### src/rtl/adder_arbiter.sv
// Round-robin arbiter that time-shares one external combinational adder among
// NUM_REQ requesters, returning each result through a valid/ready response port.
module adder_arbiter #(
  parameter int DATA_WIDTH = 8,
  parameter int NUM_REQ    = 4,
  parameter int ID_WIDTH   = 2
) (
  input  logic                          clk,
  input  logic                          rst_n,
  input  logic [NUM_REQ-1:0]            req_valid,
  input  logic [NUM_REQ*DATA_WIDTH-1:0] req_a,
  input  logic [NUM_REQ*DATA_WIDTH-1:0] req_b,
  input  logic [NUM_REQ-1:0]            req_bypass,
  output logic [NUM_REQ-1:0]            req_ready,
  output logic [DATA_WIDTH-1:0]         add_a,
  output logic [DATA_WIDTH-1:0]         add_b,
  output logic                          add_clk_en,
  output logic                          add_adder_en,
  input  logic [DATA_WIDTH-1:0]         add_result,
  output logic                          rsp_valid,
  input  logic                          rsp_ready,
  output logic [ID_WIDTH-1:0]           rsp_id,
  output logic [DATA_WIDTH-1:0]         rsp_data,
  output logic                          busy
);

  typedef enum logic [1:0] {IDLE, EXEC, RESP} state_t;

  localparam logic [ID_WIDTH:0]   NUM_REQ_W = (ID_WIDTH+1)'(NUM_REQ);
  localparam logic [ID_WIDTH-1:0] LAST_ID   = ID_WIDTH'(NUM_REQ - 1);

  state_t                state;
  logic [ID_WIDTH-1:0]   ptr;
  logic [ID_WIDTH-1:0]   op_id;
  logic [DATA_WIDTH-1:0] op_a;
  logic [DATA_WIDTH-1:0] op_b;
  logic                  op_bypass;

  logic [ID_WIDTH:0]     rot_sum [NUM_REQ];
  logic [ID_WIDTH-1:0]   rot_idx [NUM_REQ];
  logic [ID_WIDTH-1:0]   winner;
  logic                  found;
  logic                  grant;

  // rot_idx[k] is the k-th requester visited when scanning upward from ptr
  generate
    for (genvar gi = 0; gi < NUM_REQ; gi++) begin : g_rot
      assign rot_sum[gi] = {1'b0, ptr} + (ID_WIDTH+1)'(gi);
      assign rot_idx[gi] = (rot_sum[gi] >= NUM_REQ_W) ? ID_WIDTH'(rot_sum[gi] - NUM_REQ_W)
                                                      : ID_WIDTH'(rot_sum[gi]);
    end
  endgenerate

  always_comb begin
    found  = 1'b0;
    winner = '0;
    for (int k = 0; k < NUM_REQ; k++) begin
      if (!found && req_valid[rot_idx[k]]) begin
        found  = 1'b1;
        winner = rot_idx[k];
      end
    end
  end

  assign grant = rst_n && (state == IDLE) && found;

  generate
    for (genvar gi = 0; gi < NUM_REQ; gi++) begin : g_ready
      assign req_ready[gi] = grant && (winner == ID_WIDTH'(gi));
    end
  endgenerate

  assign add_a        = op_a;
  assign add_b        = op_b;
  assign add_clk_en   = rst_n && (state == EXEC);
  assign add_adder_en = add_clk_en && !op_bypass;
  assign busy         = (state != IDLE);

  always_ff @(posedge clk) begin
    if (!rst_n) begin
      state     <= IDLE;
      ptr       <= '0;
      op_id     <= '0;
      op_a      <= '0;
      op_b      <= '0;
      op_bypass <= 1'b0;
      rsp_valid <= 1'b0;
      rsp_id    <= '0;
      rsp_data  <= '0;
    end else begin
      case (state)
        IDLE: begin
          if (found) begin
            op_a      <= req_a[winner*DATA_WIDTH +: DATA_WIDTH];
            op_b      <= req_b[winner*DATA_WIDTH +: DATA_WIDTH];
            op_bypass <= req_bypass[winner];
            op_id     <= winner;
            ptr       <= (winner == LAST_ID) ? '0 : winner + 1'b1;
            state     <= EXEC;
          end
        end
        EXEC: begin
          rsp_data  <= add_result;
          rsp_id    <= op_id;
          rsp_valid <= 1'b1;
          state     <= RESP;
        end
        RESP: begin
          // returning to IDLE first keeps the grant out of the handshake cycle
          if (rsp_ready) begin
            rsp_valid <= 1'b0;
            state     <= IDLE;
          end
        end
        default: state <= IDLE;
      endcase
    end
  end

endmodule
### config.mk
export PLATFORM = asap7
export DESIGN_NAME = adder_arbiter
export DESIGN_NICKNAME = d
export VERILOG_FILES = /design/src/rtl/adder_arbiter.sv
export SDC_FILE = /design/constraint.sdc
export NUM_CORES = 1
export LEC_CHECK = 0
export BUFFER_PORTS_ARGS = -buffer_cell BUFx2_ASAP7_75t_R
export CORE_MARGIN = 1.5
export CORE_UTILIZATION = 45
export CORNER = BC
export CTS_CLUSTER_DIAMETER = 25
export DETAILED_ROUTE_END_ITERATION = 6
export MAX_ROUTING_LAYER = M5
export PLACE_DENSITY = 0.79
export SLEW_MARGIN = 10
export SYNTH_ARGS = -nofsm -noshare
export SYNTH_HDL_FRONTEND = slang
export SYNTH_SLANG_ARGS = --single-unit
### constraint.sdc
# times in ps, capacitances in fF
create_clock -name clk -period 586 [get_ports clk]
set_input_delay 29.3 -clock clk [delete_from_list [all_inputs] [get_ports clk]]
set_output_delay 29.3 -clock clk [all_outputs]
set_load 3 [all_outputs]
* Word-level counts from Yosys, hierarchy flattened
Cells that the tools add are included.
Word-level totals: ROM bits 0, memories kept 0, latch bits 0, register bits 34, bits in writable memories 0, logic and storage cells 85, bits of input ports 83
Operators by class: eq/ne operators 7, shift operators 2, bitwise gates (word level) 0, reductions and logical operators 22, div/mod/pow operators 0, $mul 0, $add $sub $neg 8, muxes and demuxes 28, magnitude comparators 9
Operator list (number):
- $shiftx 32x6->8 | 2
- $mux 2 | 11
- $lt 2x3->1 const B | 5
- $logic_and 1x1->1 | 11
- $bmux 1 s2 | 5
- $mux 1 | 10
- $ge 3x3->1 const B | 3
- $sub 2x1->2 const B | 4
- $add 2x2->3 const B | 2
- $eq 2x2->1 const B | 3
- $pmux 2 s3 | 1
- $reduce_and 2->1 | 3
- $eq 2x1->1 const B | 2
- $logic_not 1->1 | 4
- $logic_not 2->1 | 2
- $ne 2x2->1 const B | 2
- $reduce_bool 2->1 | 2
- $add 2x1->3 const B | 1
- $ge 2x3->1 const B | 1
- $add 2x1->2 const B | 1
- $pmux 1 s2 | 1

* Longest topological paths before layout
Gate-level depths: netlist of run 1.
word-level depth 16, depth in mapped cells 8, gate-level depth less buffers 5

* Worst setup path before layout of run 1
OpenSTA, ideal clock, no wires.
path kind flip-flop to flip-flop, start reg ptr[1], end reg op_a[5], in the netlist add_a[5], arrival time 194.8 ps, setup slack 375.9 ps, cell stages (with the launch flop) 8, data required time 570.6 ps, path buffers 2, cells stage by stage DFFHQNx1 NAND2x1 OR2x2 BUFx2 BUFx3 AND2x2 AO22x1 AO221x1
On the way: longest elaborated chain between the ends 15
Ends and longest elaborated chain:
- from (decl) | RTL line 33 | logic [ID_WIDTH-1:0] ptr;
- from (signal assigned) | RTL line 98 | ptr <= (winner == LAST_ID) ? '0 : winner + 1'b1;
- parallel branches: the longest is 15 deep, another holds $add 2x1->3
- to (signal assigned) | RTL line 94 | op_a <= req_a[winner*DATA_WIDTH +: DATA_WIDTH];
- to (decl) | RTL line 35 | logic [DATA_WIDTH-1:0] op_a;
Parallel ways; which one is timed is not known. The select of a mux whose other input is x is not followed. A chain may end at the register's enable or synchronous reset.

* Worst setup path after layout of run 1
start reg ptr[1], end out req_ready[0]
On the way: longest elaborated chain between the ends 16
Ends and longest elaborated chain:
- parallel branches: the longest is 15 deep, another holds $add 2x1->3
- $logic_and 1x1->1 * | RTL line 69 | assign req_ready[gi] = grant && (winner == ID_WIDTH'(gi));
- to (decl) | RTL line 14 | output logic [NUM_REQ-1:0] req_ready,
Every way passes the cells marked *. The select of a mux whose other input is x is not followed.

==> flow_summary.html, run 1 <==
<table>
<tr><th>Metric</th><th>Value</th></tr>
<tr><th colspan="2">Timing</th></tr>
<tr><td>Layout Skew</td><td>4.03 ps</td></tr>
<tr><td>Setup ws final</td><td>220 ps</td></tr>
<tr><td>Final hold viol count</td><td>0</td></tr>
<tr><td>Final worst-path cycle share</td><td>62.5%</td></tr>
<tr><td>Number of max-slew violations in the final report</td><td>0</td></tr>
<tr><td>Hold Worst Slack</td><td>around 13 ps</td></tr>
<tr><td>Min Tclk post-route</td><td>around 370 ps</td></tr>
<tr><td>Slew at the pin closest to its max-slew limit</td><td>between 200 and 250 ps</td></tr>
<tr><td>Setup repair after global routing missed its margin</td><td>no</td></tr>
<tr><td>Number of endpoints failing setup at the final stage</td><td>0</td></tr>
<tr><td>Aggregate negative setup slack</td><td>0 ps</td></tr>
<tr><td>Normalized max-slew margin</td><td>roughly 29%</td></tr>
<tr><td>Highest attainable clock frequency</td><td>2730 MHz</td></tr>
<tr><th colspan="2">Min path</th></tr>
<tr><td>Hold_sp</td><td>rsp_ready</td></tr>
<tr><td>Tightest Hold Check Type</td><td>in -&gt; reg</td></tr>
<tr><th colspan="2">Run</th></tr>
<tr><td>Count of max-cap constraint violations</td><td>0</td></tr>
<tr><th colspan="2">Clock tree</th></tr>
<tr><td>H-tree level count</td><td>2</td></tr>
<tr><td>Clock tree sinks</td><td>34</td></tr>
<tr><td>Clock latency at the later pin of the worst-skew pair</td><td>about 39 ps</td></tr>
<tr><td>Setup fix buffers added after clock tree synthesis</td><td>0</td></tr>
<tr><td>Clock Path Buffers</td><td>2</td></tr>
<tr><td>Hold-fix buffer count after cts</td><td>0</td></tr>
<tr><td>Clock slew at reported path FFs</td><td>between 20 and 30 ps</td></tr>
<tr><td>Number of gates given a new drive strength after cts</td><td>0</td></tr>
<tr><td>CTS buffer count</td><td>5</td></tr>
<tr><td>CTS tree</td><td>built</td></tr>
<tr><td>Master cell of the clock root buffer</td><td>BUFx2</td></tr>
<tr><th colspan="2">Routing</th></tr>
<tr><td>Routed wl M3</td><td>between 400 and 500 um</td></tr>
<tr><td>Top metal layer carrying routed signals</td><td>M5</td></tr>
<tr><td>Wl on M2</td><td>~390 um</td></tr>
<tr><td>Number of vias in the routed layout</td><td>between 3000 and 4000</td></tr>
<tr><td>Wire length per cell</td><td>between 2 and 2.5 um</td></tr>
<tr><td>Violation count after the first detailed-route iteration</td><td>about 100</td></tr>
<tr><td>DR vias/cell</td><td>between 7 and 8</td></tr>
<tr><td>Wire length reported by the detailed router</td><td>about 1000 um</td></tr>
<tr><td>Count of TritonRoute iterations in the first routing pass</td><td>4</td></tr>
<tr><td>Final ANT Viol Nets</td><td>0</td></tr>
<tr><td>DR WL M4</td><td>roughly 74 um</td></tr>
<tr><td># DRC</td><td>0</td></tr>
<tr><th colspan="2">Power and ir drop</th></tr>
<tr><td>Total Power Consumption</td><td>0.362 mW</td></tr>
<tr><td>Static leakage power</td><td>approximately 28 nW</td></tr>
<tr><td>Largest vdd supply drop</td><td>roughly 2.3 mV</td></tr>
<tr><td>Power density of the placed cells</td><td>between 7000 and 8000 nW/um2</td></tr>
<tr><th colspan="2">Setup path</th></tr>
<tr><td>Largest driver fanout on the critical path</td><td>36</td></tr>
<tr><td>Crit path launch</td><td>ptr[1]</td></tr>
<tr><td>Worst EP required</td><td>557 ps</td></tr>
<tr><td>Worst reg2reg path startpoint</td><td>ptr[1]</td></tr>
<tr><td>Crit path kind</td><td>reg -&gt; out</td></tr>
<tr><td>Kind of start point of the critical path</td><td>register</td></tr>
<tr><td>Kind of capture point of the worst setup path</td><td>output pin</td></tr>
<tr><td>Data arrival at the endpoint of the critical path</td><td>337 ps</td></tr>
<tr><th colspan="2">Synthesis</th></tr>
<tr><td>Mean post-synth cell area</td><td>between 0.1 and 0.15 um2</td></tr>
<tr><td>Library cell with the highest instance count after synthesis</td><td>AND2x2</td></tr>
<tr><td>Most used flip-flop cell after synthesis</td><td>DFFHQNx1</td></tr>
<tr><td>Number of instances in the synthesized netlist</td><td>between 300 and 400</td></tr>
<tr><td>Ys Warns</td><td>1</td></tr>
<tr><td>Leading area contributor after synthesis</td><td>DFFHQNx1</td></tr>
<tr><td>Number of synthesized register bits</td><td>34</td></tr>
<tr><td>Fraction of synthesis flops using an asynchronous set or reset pin</td><td>0%</td></tr>
<tr><td>Ranking of synthesized cells by instance count</td><td>AND2x2, INVx1, DFFHQNx1</td></tr>
<tr><td>Nets in the synthesized netlist</td><td>~400</td></tr>
<tr><td>Area contributors post-synth</td><td>DFFHQNx1, AND2x2, AOI221x1</td></tr>
<tr><td>Number of distinct standard cells referenced by the synthesized netlist</td><td>23</td></tr>
<tr><td>Fraction of post-synthesis cell area in the top cell type by area</td><td>roughly a quarter</td></tr>
<tr><td>Sequential fraction of the synthesis area</td><td>25.0%</td></tr>
<tr><td>Cell area after technology mapping</td><td>just under 40 um2</td></tr>
<tr><th colspan="2">Die</th></tr>
<tr><td>Area of the die</td><td>between 150 and 200 um2</td></tr>
<tr><td>Area of the placeable core</td><td>~86 um2</td></tr>
<tr><td>Top-level I/O count</td><td>117</td></tr>
<tr><td>Initial Util</td><td>46.2%</td></tr>
<tr><td>Die Span X</td><td>about 12 um</td></tr>
<tr><td>Number of core rows</td><td>34</td></tr>
<tr><td>DIE HEIGHT</td><td>about 12 um</td></tr>
<tr><th colspan="2">Layout</th></tr>
<tr><td>Number of nets in the layout</td><td>493</td></tr>
<tr><td>Area Overhead vs Synth</td><td>22.9%</td></tr>
<tr><td>Antenna diode count</td><td>0</td></tr>
<tr><td>Count of non-filler cells in the finished layout</td><td>between 400 and 500</td></tr>
<tr><td>Final instance area</td><td>roughly 49 um2</td></tr>
<tr><td>Layout cell share with drive strength beyond 1</td><td>roughly 58%</td></tr>
<tr><td>Final design utilization</td><td>56.9%</td></tr>
<tr><th colspan="2">Placement</th></tr>
<tr><td>Port Buffer Count</td><td>around 120</td></tr>
<tr><td>Final weighted congestion in routability-driven placement</td><td>0.593</td></tr>
<tr><td>DP Cell Count</td><td>approximately 470</td></tr>
<tr><td>Worst Setup Slack post-DPL</td><td>~240 ps</td></tr>
<tr><td>Cell Area, Placed</td><td>47.6 um2</td></tr>
<tr><td>Detailed-placement wirelength estimate</td><td>~810 um</td></tr>
<tr><th colspan="2">Global routing</th></tr>
<tr><td>Overall track demand over capacity in global routing</td><td>between 10% and 20%</td></tr>
<tr><td>Maximum number of pins on one net before global-route repair</td><td>40</td></tr>
<tr><td>First-pass GRT wire length</td><td>around 1600 um</td></tr>
<tr><td>Vias in the first global route</td><td>between 3000 and 4000</td></tr>
<tr><td>Overall overflow remaining after global route</td><td>0</td></tr>
<tr><th colspan="2">Outcome</th></tr>
<tr><td>Outcome</td><td>finished clean</td></tr>
</table>
cells by family (layout without fill, tap and decap cells):
logic type | Yosys count | count (layout) | synth area share [%]
flip-flops | 34 | 34 | 25.0
AO/OA/AOI/OAI | 130 | 130 | 45.5
buffers and inverters | 70 | 162 | 10.5
AND/OR/NAND/NOR | 84 | 84 | 18.6
XOR/XNOR | 1 | 1 | 0.404
layout make-up:
| cell class | instances | area [um2] |
|---|---|---|
| timing repair buffer | 116 | 8.46 |
| tap | 68 | 1.98 |
| multi-input combinational | 215 | 25.6 |
| sequential | 34 | 9.91 |
| inverter | 38 | 1.66 |
| clock buffer | 8 | 1.15 |
| fill | 493 | 37.0 |
power by group:
| part | switching [mW] | internal [mW] | total, mW |
|---|---|---|---|
| sequential | 0.0120 | 0.111 | 0.123 |
| clock | 0.0317 | 0.0497 | 0.0814 |
| combinational | 0.0799 | 0.0781 | 0.158 |
metal layers:
metal / GRT usage (%) / up-vias
M6: - / 0
M3: 14.7 / 222
M5: 4.82 / 0
M7: - / -
M1: - / 1371
M2: 17.0 / 1759
M4: 1.73 / 85
cells in the final DEF, fill, tap and decap left out:
master,netlist,routed
BUFx24,0,1
OA21x2,21,21
AO21x1,6,6
AOI221x1,18,18
AND3x2,1,1
AO22x1,17,17
BUFx12,0,1
OR3x1,9,9
NAND2x1,6,6
AND2x2,59,59
BUFx2,29,121
OR2x2,1,1
AOI22x1,1,1
AO222x2,17,17
AO221x1,18,18
OR4x1,1,1
XOR2x2,1,1
OA211x2,14,14
BUFx4f,0,1
AND3x1,6,6
INVx1,38,38
DFFHQNx1,34,34
NOR2x1,1,1
OAI21x1,18,18
state kept, by name, summed over array words and instances, names as in the netlist:
register,cells
rsp_data,8
add_b,8
rsp_id,2
add_a,8
op_bypass,1
ptr,2
state,2
rsp_valid,1
op_id,2
worst paths after layout:
kind	end	slack, ps	cells past startpoint
max	req_ready[0]	220	5
min	rsp_valid	13	3
max reg2reg	add_b[4]	274	5
min reg2reg	rsp_valid	46	1
worst max-delay path, cell delays in order, from the launching register on:
cell and delay, ps:
DFFHQNx1 55, INVx1 19, AO21x1 96, AO221x1 78, AND3x1 29, BUFx2 17
Note: power is estimated with default switching activity, not from simulation.
==> run 2, diff against run 1 <==
- clock period: 586 -> 346 ps (I/O delays scaled with it)
==> flow_summary.html, run 2 (synthesis results as in run 1) <==
<table>
<tr><th>Metric</th><th>Value</th></tr>
<tr><th colspan="2">Timing</th></tr>
<tr><td>Number of endpoints failing setup at the final stage</td><td>0 (unchanged)</td></tr>
<tr><td>Slew at the pin closest to its max-slew limit</td><td>131 ps (-96.0 ps)</td></tr>
<tr><td>Layout Skew</td><td>3.17 ps (-0.857 ps)</td></tr>
<tr><td>Final hold viol count</td><td>0 (unchanged)</td></tr>
<tr><td>Final worst-path cycle share</td><td>88.6%</td></tr>
<tr><td>Min Tclk post-route</td><td>roughly 300 ps</td></tr>
<tr><td>Number of max-slew violations in the final report</td><td>0 (unchanged)</td></tr>
<tr><td>Setup repair after global routing missed its margin</td><td>no</td></tr>
<tr><td>Highest attainable clock frequency</td><td>between 3000 and 4000 MHz</td></tr>
<tr><td>Normalized max-slew margin</td><td>59.0% (+30 points)</td></tr>
<tr><td>Aggregate negative setup slack</td><td>0 ps (unchanged)</td></tr>
<tr><th colspan="2">Clock tree</th></tr>
<tr><td>Clock latency at the later pin of the worst-skew pair</td><td>38 ps (about the same)</td></tr>
<tr><td>Clock tree sinks</td><td>34 (unchanged)</td></tr>
<tr><td>Number of gates given a new drive strength after cts</td><td>0 (unchanged)</td></tr>
<tr><td>Master cell of the clock root buffer</td><td>BUFx2</td></tr>
<tr><td>Hold-fix buffer count after cts</td><td>0 (unchanged)</td></tr>
<tr><td>Clock Path Buffers</td><td>2 (unchanged)</td></tr>
<tr><td>Setup fix buffers added after clock tree synthesis</td><td>0 (unchanged)</td></tr>
<tr><td>CTS tree</td><td>built</td></tr>
<tr><td>Clock slew at reported path FFs</td><td>24 ps (-3 ps)</td></tr>
<tr><td>CTS buffer count</td><td>5 (unchanged)</td></tr>
<tr><td>H-tree level count</td><td>2 (unchanged)</td></tr>
<tr><th colspan="2">Layout</th></tr>
<tr><td>Antenna diode count</td><td>0 (unchanged)</td></tr>
<tr><td>Area Overhead vs Synth</td><td>23.1%</td></tr>
<tr><td>Most common cell after layout, fill and taps aside</td><td>BUFx2</td></tr>
<tr><td>Commonest non-fill, non-tap cells in the layout</td><td>BUFx2, AND2x2, INVx1</td></tr>
<tr><td>Final design utilization</td><td>56.9% (+0.085 points)</td></tr>
<tr><td>Number of nets in the layout</td><td>498 (+1.0%)</td></tr>
<tr><td>Layout cell share with drive strength beyond 1</td><td>58.4% (+0.51 points)</td></tr>
<tr><td>Final instance area</td><td>48.8 um2 (+0.15%)</td></tr>
<tr><th colspan="2">Setup path</th></tr>
<tr><td>Delay-heaviest family, CP</td><td>compound AO/OA/AOI/OAI gates</td></tr>
<tr><td>Max stage delay cell, worst path</td><td>AO221x1</td></tr>
<tr><td>Worst reg-to-reg setup slack</td><td>85 ps (-189 ps)</td></tr>
<tr><td>Largest driver fanout on the critical path</td><td>22 (-39%)</td></tr>
<tr><td>Terminus of the critical flop-to-flop path</td><td>add_b[4]</td></tr>
<tr><td>Crit path kind</td><td>reg -&gt; out</td></tr>
<tr><td>Largest incremental delay on the critical path</td><td>69 ps (-27 ps)</td></tr>
<tr><td>Chain of cells forming the critical path</td><td>AND2x2, AO21x1, AO221x1, AND2x2, BUFx2</td></tr>
<tr><td>Data arrival at the endpoint of the critical path</td><td>289 ps (-48 ps)</td></tr>
<tr><td>Kind of capture point of the worst setup path</td><td>output pin</td></tr>
<tr><td>Total buffers and inverters traversed by the critical path</td><td>1 (-1)</td></tr>
<tr><td>Worst EP required</td><td>329 ps (-228 ps)</td></tr>
<tr><td>Worst path depth</td><td>5 (unchanged)</td></tr>
<tr><td>Depth of the most critical reg-to-reg path</td><td>5 (unchanged)</td></tr>
<tr><td>Kind of start point of the critical path</td><td>register</td></tr>
<tr><td>Worst path most repeated cell</td><td>AND2x2</td></tr>
<tr><td>Worst reg2reg path startpoint</td><td>ptr[1]</td></tr>
<tr><th colspan="2">Routing</th></tr>
<tr><td>DR vias/cell</td><td>7.09 (-1.2%)</td></tr>
<tr><td>Number of vias in the routed layout</td><td>3431 (-0.17%)</td></tr>
<tr><td>DR WL M4</td><td>88 um (+19%)</td></tr>
<tr><td>Wire length per cell</td><td>2.11 um (-1.6%)</td></tr>
<tr><td>Count of TritonRoute iterations in the first routing pass</td><td>5 (+1)</td></tr>
<tr><td># DRC</td><td>0 (unchanged)</td></tr>
<tr><td>Final ANT Viol Nets</td><td>0 (unchanged)</td></tr>
<tr><td>Violation count after the first detailed-route iteration</td><td>180 (+73%)</td></tr>
<tr><td>Wire length reported by the detailed router</td><td>1020 um (-0.58%)</td></tr>
<tr><td>Wl on M2</td><td>379 um (-3.3%)</td></tr>
<tr><td>Routed wl M3</td><td>442 um (-1.1%)</td></tr>
<tr><th colspan="2">Global routing</th></tr>
<tr><td>First-pass GRT wire length</td><td>1570 um (+0.97%)</td></tr>
<tr><td>Vias in the first global route</td><td>3336 (+4.3%)</td></tr>
<tr><td>Overall overflow remaining after global route</td><td>0 (unchanged)</td></tr>
<tr><td>Overall track demand over capacity in global routing</td><td>10.2% (+0.095 points)</td></tr>
<tr><td>Maximum number of pins on one net before global-route repair</td><td>37 (-7.5%)</td></tr>
<tr><th colspan="2">Die</th></tr>
<tr><td>DIE HEIGHT</td><td>12.4 um (unchanged)</td></tr>
<tr><td>Die Span X</td><td>12.4 um (unchanged)</td></tr>
<tr><td>Area of the placeable core</td><td>85.8 um2 (unchanged)</td></tr>
<tr><td>Top-level I/O count</td><td>117 (unchanged)</td></tr>
<tr><td>Number of core rows</td><td>34 (unchanged)</td></tr>
<tr><td>Initial Util</td><td>46.2% (unchanged)</td></tr>
<tr><td>Area of the die</td><td>153 um2 (unchanged)</td></tr>
<tr><th colspan="2">Run</th></tr>
<tr><td>Count of max-cap constraint violations</td><td>0 (unchanged)</td></tr>
<tr><th colspan="2">Placement</th></tr>
<tr><td>Detailed-placement wirelength estimate</td><td>811 um (+0.50%)</td></tr>
<tr><td>Final weighted congestion in routability-driven placement</td><td>0.569 (-4.0%)</td></tr>
<tr><td>Cell Area, Placed</td><td>48.0 um2 (+0.92%)</td></tr>
<tr><td>Port Buffer Count</td><td>116 (unchanged)</td></tr>
<tr><th colspan="2">Outcome</th></tr>
<tr><td>Outcome</td><td>finished clean</td></tr>
<tr><th colspan="2">Power and ir drop</th></tr>
<tr><td>Static leakage power</td><td>28.1 nW (-0.17%)</td></tr>
<tr><td>Power density of the placed cells</td><td>11800 nW/um2 (+58%)</td></tr>
<tr><td>Largest vdd supply drop</td><td>3.70 mV (+59%)</td></tr>
<tr><th colspan="2">Min path</th></tr>
<tr><td>Hold_sp</td><td>rsp_ready</td></tr>
<tr><td>Cell depth of the worst hold path</td><td>3 (unchanged)</td></tr>
<tr><td>Tightest Hold Check Type</td><td>in -&gt; reg</td></tr>
<tr><td>Hold worst-path end</td><td>rsp_valid</td></tr>
</table>
[run 2: worst max path at each step]
stage	startpoint	endpoint	slack, ps
floorplan	ptr[1]	add_a[5]	136
global placement	req_valid[1]	ptr[1]	85
detailed placement	req_valid[1]	ptr[1]	83
CTS	ptr[1]	req_ready[2]	40
global route	ptr[1]	req_ready[2]	28
finish	ptr[1]	req_ready[2]	39
[run 2: final cells by class]
cell class,instances,area (um2)
clock buffers,8,0.787
fillers,477,36.9
inverters,38,1.66
multi-input cells,215,25.6
flip-flops and latches,34,9.91
well taps,68,1.98
repair buffers,121,8.89
[run 2: where the power goes]
group | switching [mW] | internal [mW] | total [mW] | leakage (nW)
Combinational | 0.144 | 0.132 | 0.275 | 22.1
Clock | 0.0494 | 0.0494 | 0.0988 | 0.576
Sequential | 0.0120 | 0.188 | 0.200 | 5.50
[run 2: metrics by stage]
| stage | total power [mW] | setup WS (ps) | hold WS (ps) | std cells |
|---|---|---|---|---|
| floorplan | 0.425 | 136 | 19.5 | 319 |
| global placement | 0.479 | 85.0 | 43.1 | 476 |
| detailed placement | 0.482 | 82.8 | 43.4 | 476 |
| CTS | 0.577 | 40.2 | 0.235 | 484 |
| global route | 0.595 | 27.6 | 0.239 | 484 |
| finish | 0.574 | 39.3 | 1.38 | 484 |
[run 2: layer usage]
metal | track usage, % | vias up | share of wire (%)
M7 | - | - | 0
M6 | - | 0 | 0
M5 | 4.58 | 0 | 11
M4 | 1.73 | 83 | 8.6
M3 | 14.9 | 227 | 43
M2 | 17.4 | 1740 | 37
M1 | - | 1381 | -
[run 2: tightest hold or removal path, cell delays in order]
cell      delay [ps]
BUFx2             11
AO21x1            13
AOI221x1          10
==> run 3, diff against run 2 <==
- PLACE_DENSITY: 0.79 -> 0.82
- RECOVER_POWER: not set -> 100
- clock period: 346 -> 266 ps (I/O delays scaled with it)
==> flow_summary.html, run 3 (synthesis results as in run 1) <==
<table>
<tr><th>Metric</th><th>Value</th></tr>
<tr><th colspan="2">Outcome</th></tr>
<tr><td>Outcome</td><td>finished clean</td></tr>
<tr><th colspan="2">Global routing</th></tr>
<tr><td>First-pass GRT wire length</td><td>1590 um (+1.1%)</td></tr>
<tr><td>Vias in the first global route</td><td>3376 (+1.2%)</td></tr>
<tr><td>Maximum number of pins on one net before global-route repair</td><td>36 (-2.7%)</td></tr>
<tr><td>Overall overflow remaining after global route</td><td>0 (unchanged)</td></tr>
<tr><td>Overall track demand over capacity in global routing</td><td>10.3% (+0.11 points)</td></tr>
<tr><th colspan="2">Clock tree</th></tr>
<tr><td>Clock Path Buffers</td><td>2 (unchanged)</td></tr>
<tr><td>Master cell of the clock root buffer</td><td>BUFx2</td></tr>
<tr><td>CTS buffer count</td><td>5 (unchanged)</td></tr>
<tr><td>Clock slew at reported path FFs</td><td>26 ps (+2 ps)</td></tr>
<tr><td>CTS tree</td><td>built</td></tr>
<tr><td>Clock latency at the later pin of the worst-skew pair</td><td>39 ps (about the same)</td></tr>
<tr><td>Clock tree sinks</td><td>34 (unchanged)</td></tr>
<tr><td>H-tree level count</td><td>2 (unchanged)</td></tr>
<tr><th colspan="2">Timing</th></tr>
<tr><td>Layout Skew</td><td>3.54 ps (+0.367 ps)</td></tr>
<tr><td>Slew at the pin closest to its max-slew limit</td><td>82.3 ps (-48.9 ps)</td></tr>
<tr><td>Highest attainable clock frequency</td><td>3880 MHz</td></tr>
<tr><td>Number of max-slew violations in the final report</td><td>0 (unchanged)</td></tr>
<tr><td>Final hold viol count</td><td>0 (unchanged)</td></tr>
<tr><td>Normalized max-slew margin</td><td>74.3% (+15 points)</td></tr>
<tr><td>Min Tclk post-route</td><td>between 200 and 300 ps</td></tr>
<tr><td>Aggregate negative setup slack</td><td>0 ps (unchanged)</td></tr>
<tr><td>Setup repair after global routing missed its margin</td><td>no</td></tr>
<tr><td>Number of endpoints failing setup at the final stage</td><td>0 (unchanged)</td></tr>
<tr><td>Final worst-path cycle share</td><td>a little over nine tenths</td></tr>
<tr><th colspan="2">Power and ir drop</th></tr>
<tr><td>Largest vdd supply drop</td><td>4.74 mV (+28%)</td></tr>
<tr><td>Power density of the placed cells</td><td>16200 nW/um2 (+38%)</td></tr>
<tr><td>Total Power Consumption</td><td>0.815 mW (+42%)</td></tr>
<tr><td>Fraction of power consumed by sequential logic</td><td>32.0% (-2.9 points)</td></tr>
<tr><td>Static leakage power</td><td>29.4 nW (+4.5%)</td></tr>
<tr><td>Switching Share</td><td>34.1% (-1.6 points)</td></tr>
<tr><td>Switching Power</td><td>0.278 mW (+36%)</td></tr>
<tr><td>Internal power consumption</td><td>0.537 mW (+45%)</td></tr>
<tr><td>Power share of the combinational group</td><td>46.0% (-1.9 points)</td></tr>
<tr><td>Clock network fraction of total power</td><td>22.0% (+4.8 points)</td></tr>
<tr><th colspan="2">Placement</th></tr>
<tr><td>Final weighted congestion in routability-driven placement</td><td>0.576 (+1.2%)</td></tr>
<tr><td>Port Buffer Count</td><td>116 (unchanged)</td></tr>
<tr><td>Detailed-placement wirelength estimate</td><td>826 um (+1.9%)</td></tr>
<tr><th colspan="2">Setup path</th></tr>
<tr><td>Kind of start point of the critical path</td><td>register</td></tr>
<tr><td>Worst EP required</td><td>253 ps (-76 ps)</td></tr>
<tr><td>Largest driver fanout on the critical path</td><td>18 (-18%)</td></tr>
<tr><td>Data arrival at the endpoint of the critical path</td><td>244 ps (-45 ps)</td></tr>
<tr><td>Crit path kind</td><td>reg -&gt; out</td></tr>
<tr><td>Worst reg-to-reg setup slack</td><td>42 ps (-43 ps)</td></tr>
<tr><td>Kind of capture point of the worst setup path</td><td>output pin</td></tr>
<tr><th colspan="2">Routing</th></tr>
<tr><td>Final ANT Viol Nets</td><td>0 (unchanged)</td></tr>
<tr><td>DR vias/cell</td><td>7.31 (+3.2%)</td></tr>
<tr><td>Wire length reported by the detailed router</td><td>1060 um (+3.9%)</td></tr>
<tr><td># DRC</td><td>0 (unchanged)</td></tr>
<tr><td>Wire length per cell</td><td>2.14 um (+1.6%)</td></tr>
<tr><td>Violation count after the first detailed-route iteration</td><td>114 (-37%)</td></tr>
<tr><td>Count of TritonRoute iterations in the first routing pass</td><td>4 (-1)</td></tr>
<tr><td>Number of vias in the routed layout</td><td>3620 (+5.5%)</td></tr>
<tr><th colspan="2">Layout</th></tr>
<tr><td>Antenna diode count</td><td>0 (unchanged)</td></tr>
<tr><td>Layout cell share with drive strength beyond 1</td><td>59.3% (+0.84 points)</td></tr>
<tr><td>Number of fill cells</td><td>471 (-1.3%)</td></tr>
<tr><td>Area Overhead vs Synth</td><td>26.9%</td></tr>
<tr><td>Number of nets in the layout</td><td>509 (+2.2%)</td></tr>
<tr><td>Most common cell after layout, fill and taps aside</td><td>BUFx2</td></tr>
<tr><td>Commonest non-fill, non-tap cells in the layout</td><td>BUFx2, AND2x2, INVx1</td></tr>
<tr><th colspan="2">Die</th></tr>
<tr><td>Area of the die</td><td>153 um2 (unchanged)</td></tr>
<tr><td>Top-level I/O count</td><td>117 (unchanged)</td></tr>
<tr><td>Die Span X</td><td>12.4 um (unchanged)</td></tr>
<tr><td>Area of the placeable core</td><td>85.8 um2 (unchanged)</td></tr>
<tr><td>DIE HEIGHT</td><td>12.4 um (unchanged)</td></tr>
<tr><td>Initial Util</td><td>46.2% (unchanged)</td></tr>
<tr><td>Number of core rows</td><td>34 (unchanged)</td></tr>
<tr><th colspan="2">Run</th></tr>
<tr><td>Count of max-cap constraint violations</td><td>0 (unchanged)</td></tr>
<tr><th colspan="2">Min path</th></tr>
<tr><td>Tightest Hold Check Type</td><td>in -&gt; reg</td></tr>
</table>
[run 3: cell types whose count changed in the layout (fill, tap and decap cells not counted)]
cell     delta
AND3x1      +1
AND3x2      -1
AO221x2     +1
BUFx2       +2
BUFx24      +1
BUFx3       +4
BUFx6f      +3
[run 3: repair_timing]
item,CTS,global route
cloned,0,1
pin swaps,0,2
setup endpoints to repair,2,3
resized for setup,1,0
hold endpoints to repair,1,1
hold buffers,1,1
setup buffers,0,4
[run 3: metal layers]
metal | track usage [%] | routed length [um]
M7 | - | 0
M6 | - | 0
M5 | 5.09 | 115
M4 | 1.52 | 82
M3 | 14.7 | 461
M2 | 17.8 | 400
[run 3: final cells by class]
class / instances / area [um2] / area share (%)
Inverter: 38 / 1.66 / 3.30
Timing Repair Buffer: 131 / 9.90 / 19.7
Sequential cell: 34 / 9.91 / 19.7
Tap cell: 68 / 1.98 / 3.94
Clock buffer: 8 / 1.15 / 2.29
Multi-Input combinational cell: 216 / 25.7 / 51.1
[run 3: worst paths after layout]
kind              startpoint      endpoint  cells after the start
setup / recovery      ptr[0]  req_ready[1]                      6
hold / removal      req_b[0]      add_b[0]                      3
setup reg to reg      ptr[1]     op_bypass                      6
hold reg to reg    rsp_valid     rsp_valid                      1
[run 3: per-stage QoR]
step	cells	area, um2	utilization (%)	hold WS [ps]	setup slack (ps)
after floorplan	319	39.7	-	15.5	55.9
after global placement	480	48.5	56.6	38.9	37.0
after detailed placement	480	48.5	56.6	39.7	33.1
after CTS	489	49.7	58.0	1.49	3.28
after global routing	495	50.3	58.7	0.673	0.267
final	495	50.3	58.7	1.54	8.54
[run 3: power by group through the flow]
stage	Sequential, mW	Clock [mW]	Combinational, mW
floorplan	0.264	0	0.288
global placement	0.268	0	0.360
detailed placement	0.269	0	0.364
CTS	0.261	0.178	0.365
global route	0.263	0.185	0.392
finish	0.261	0.179	0.375
[run 3: worst max-delay path, cell delays in order (launching register included)]
cell	delay (ps)
DFFHQNx1	71
AO21x1	29
NAND2x1	11
OAI21x1	18
AND2x2	33
AND3x1	20
BUFx2	17
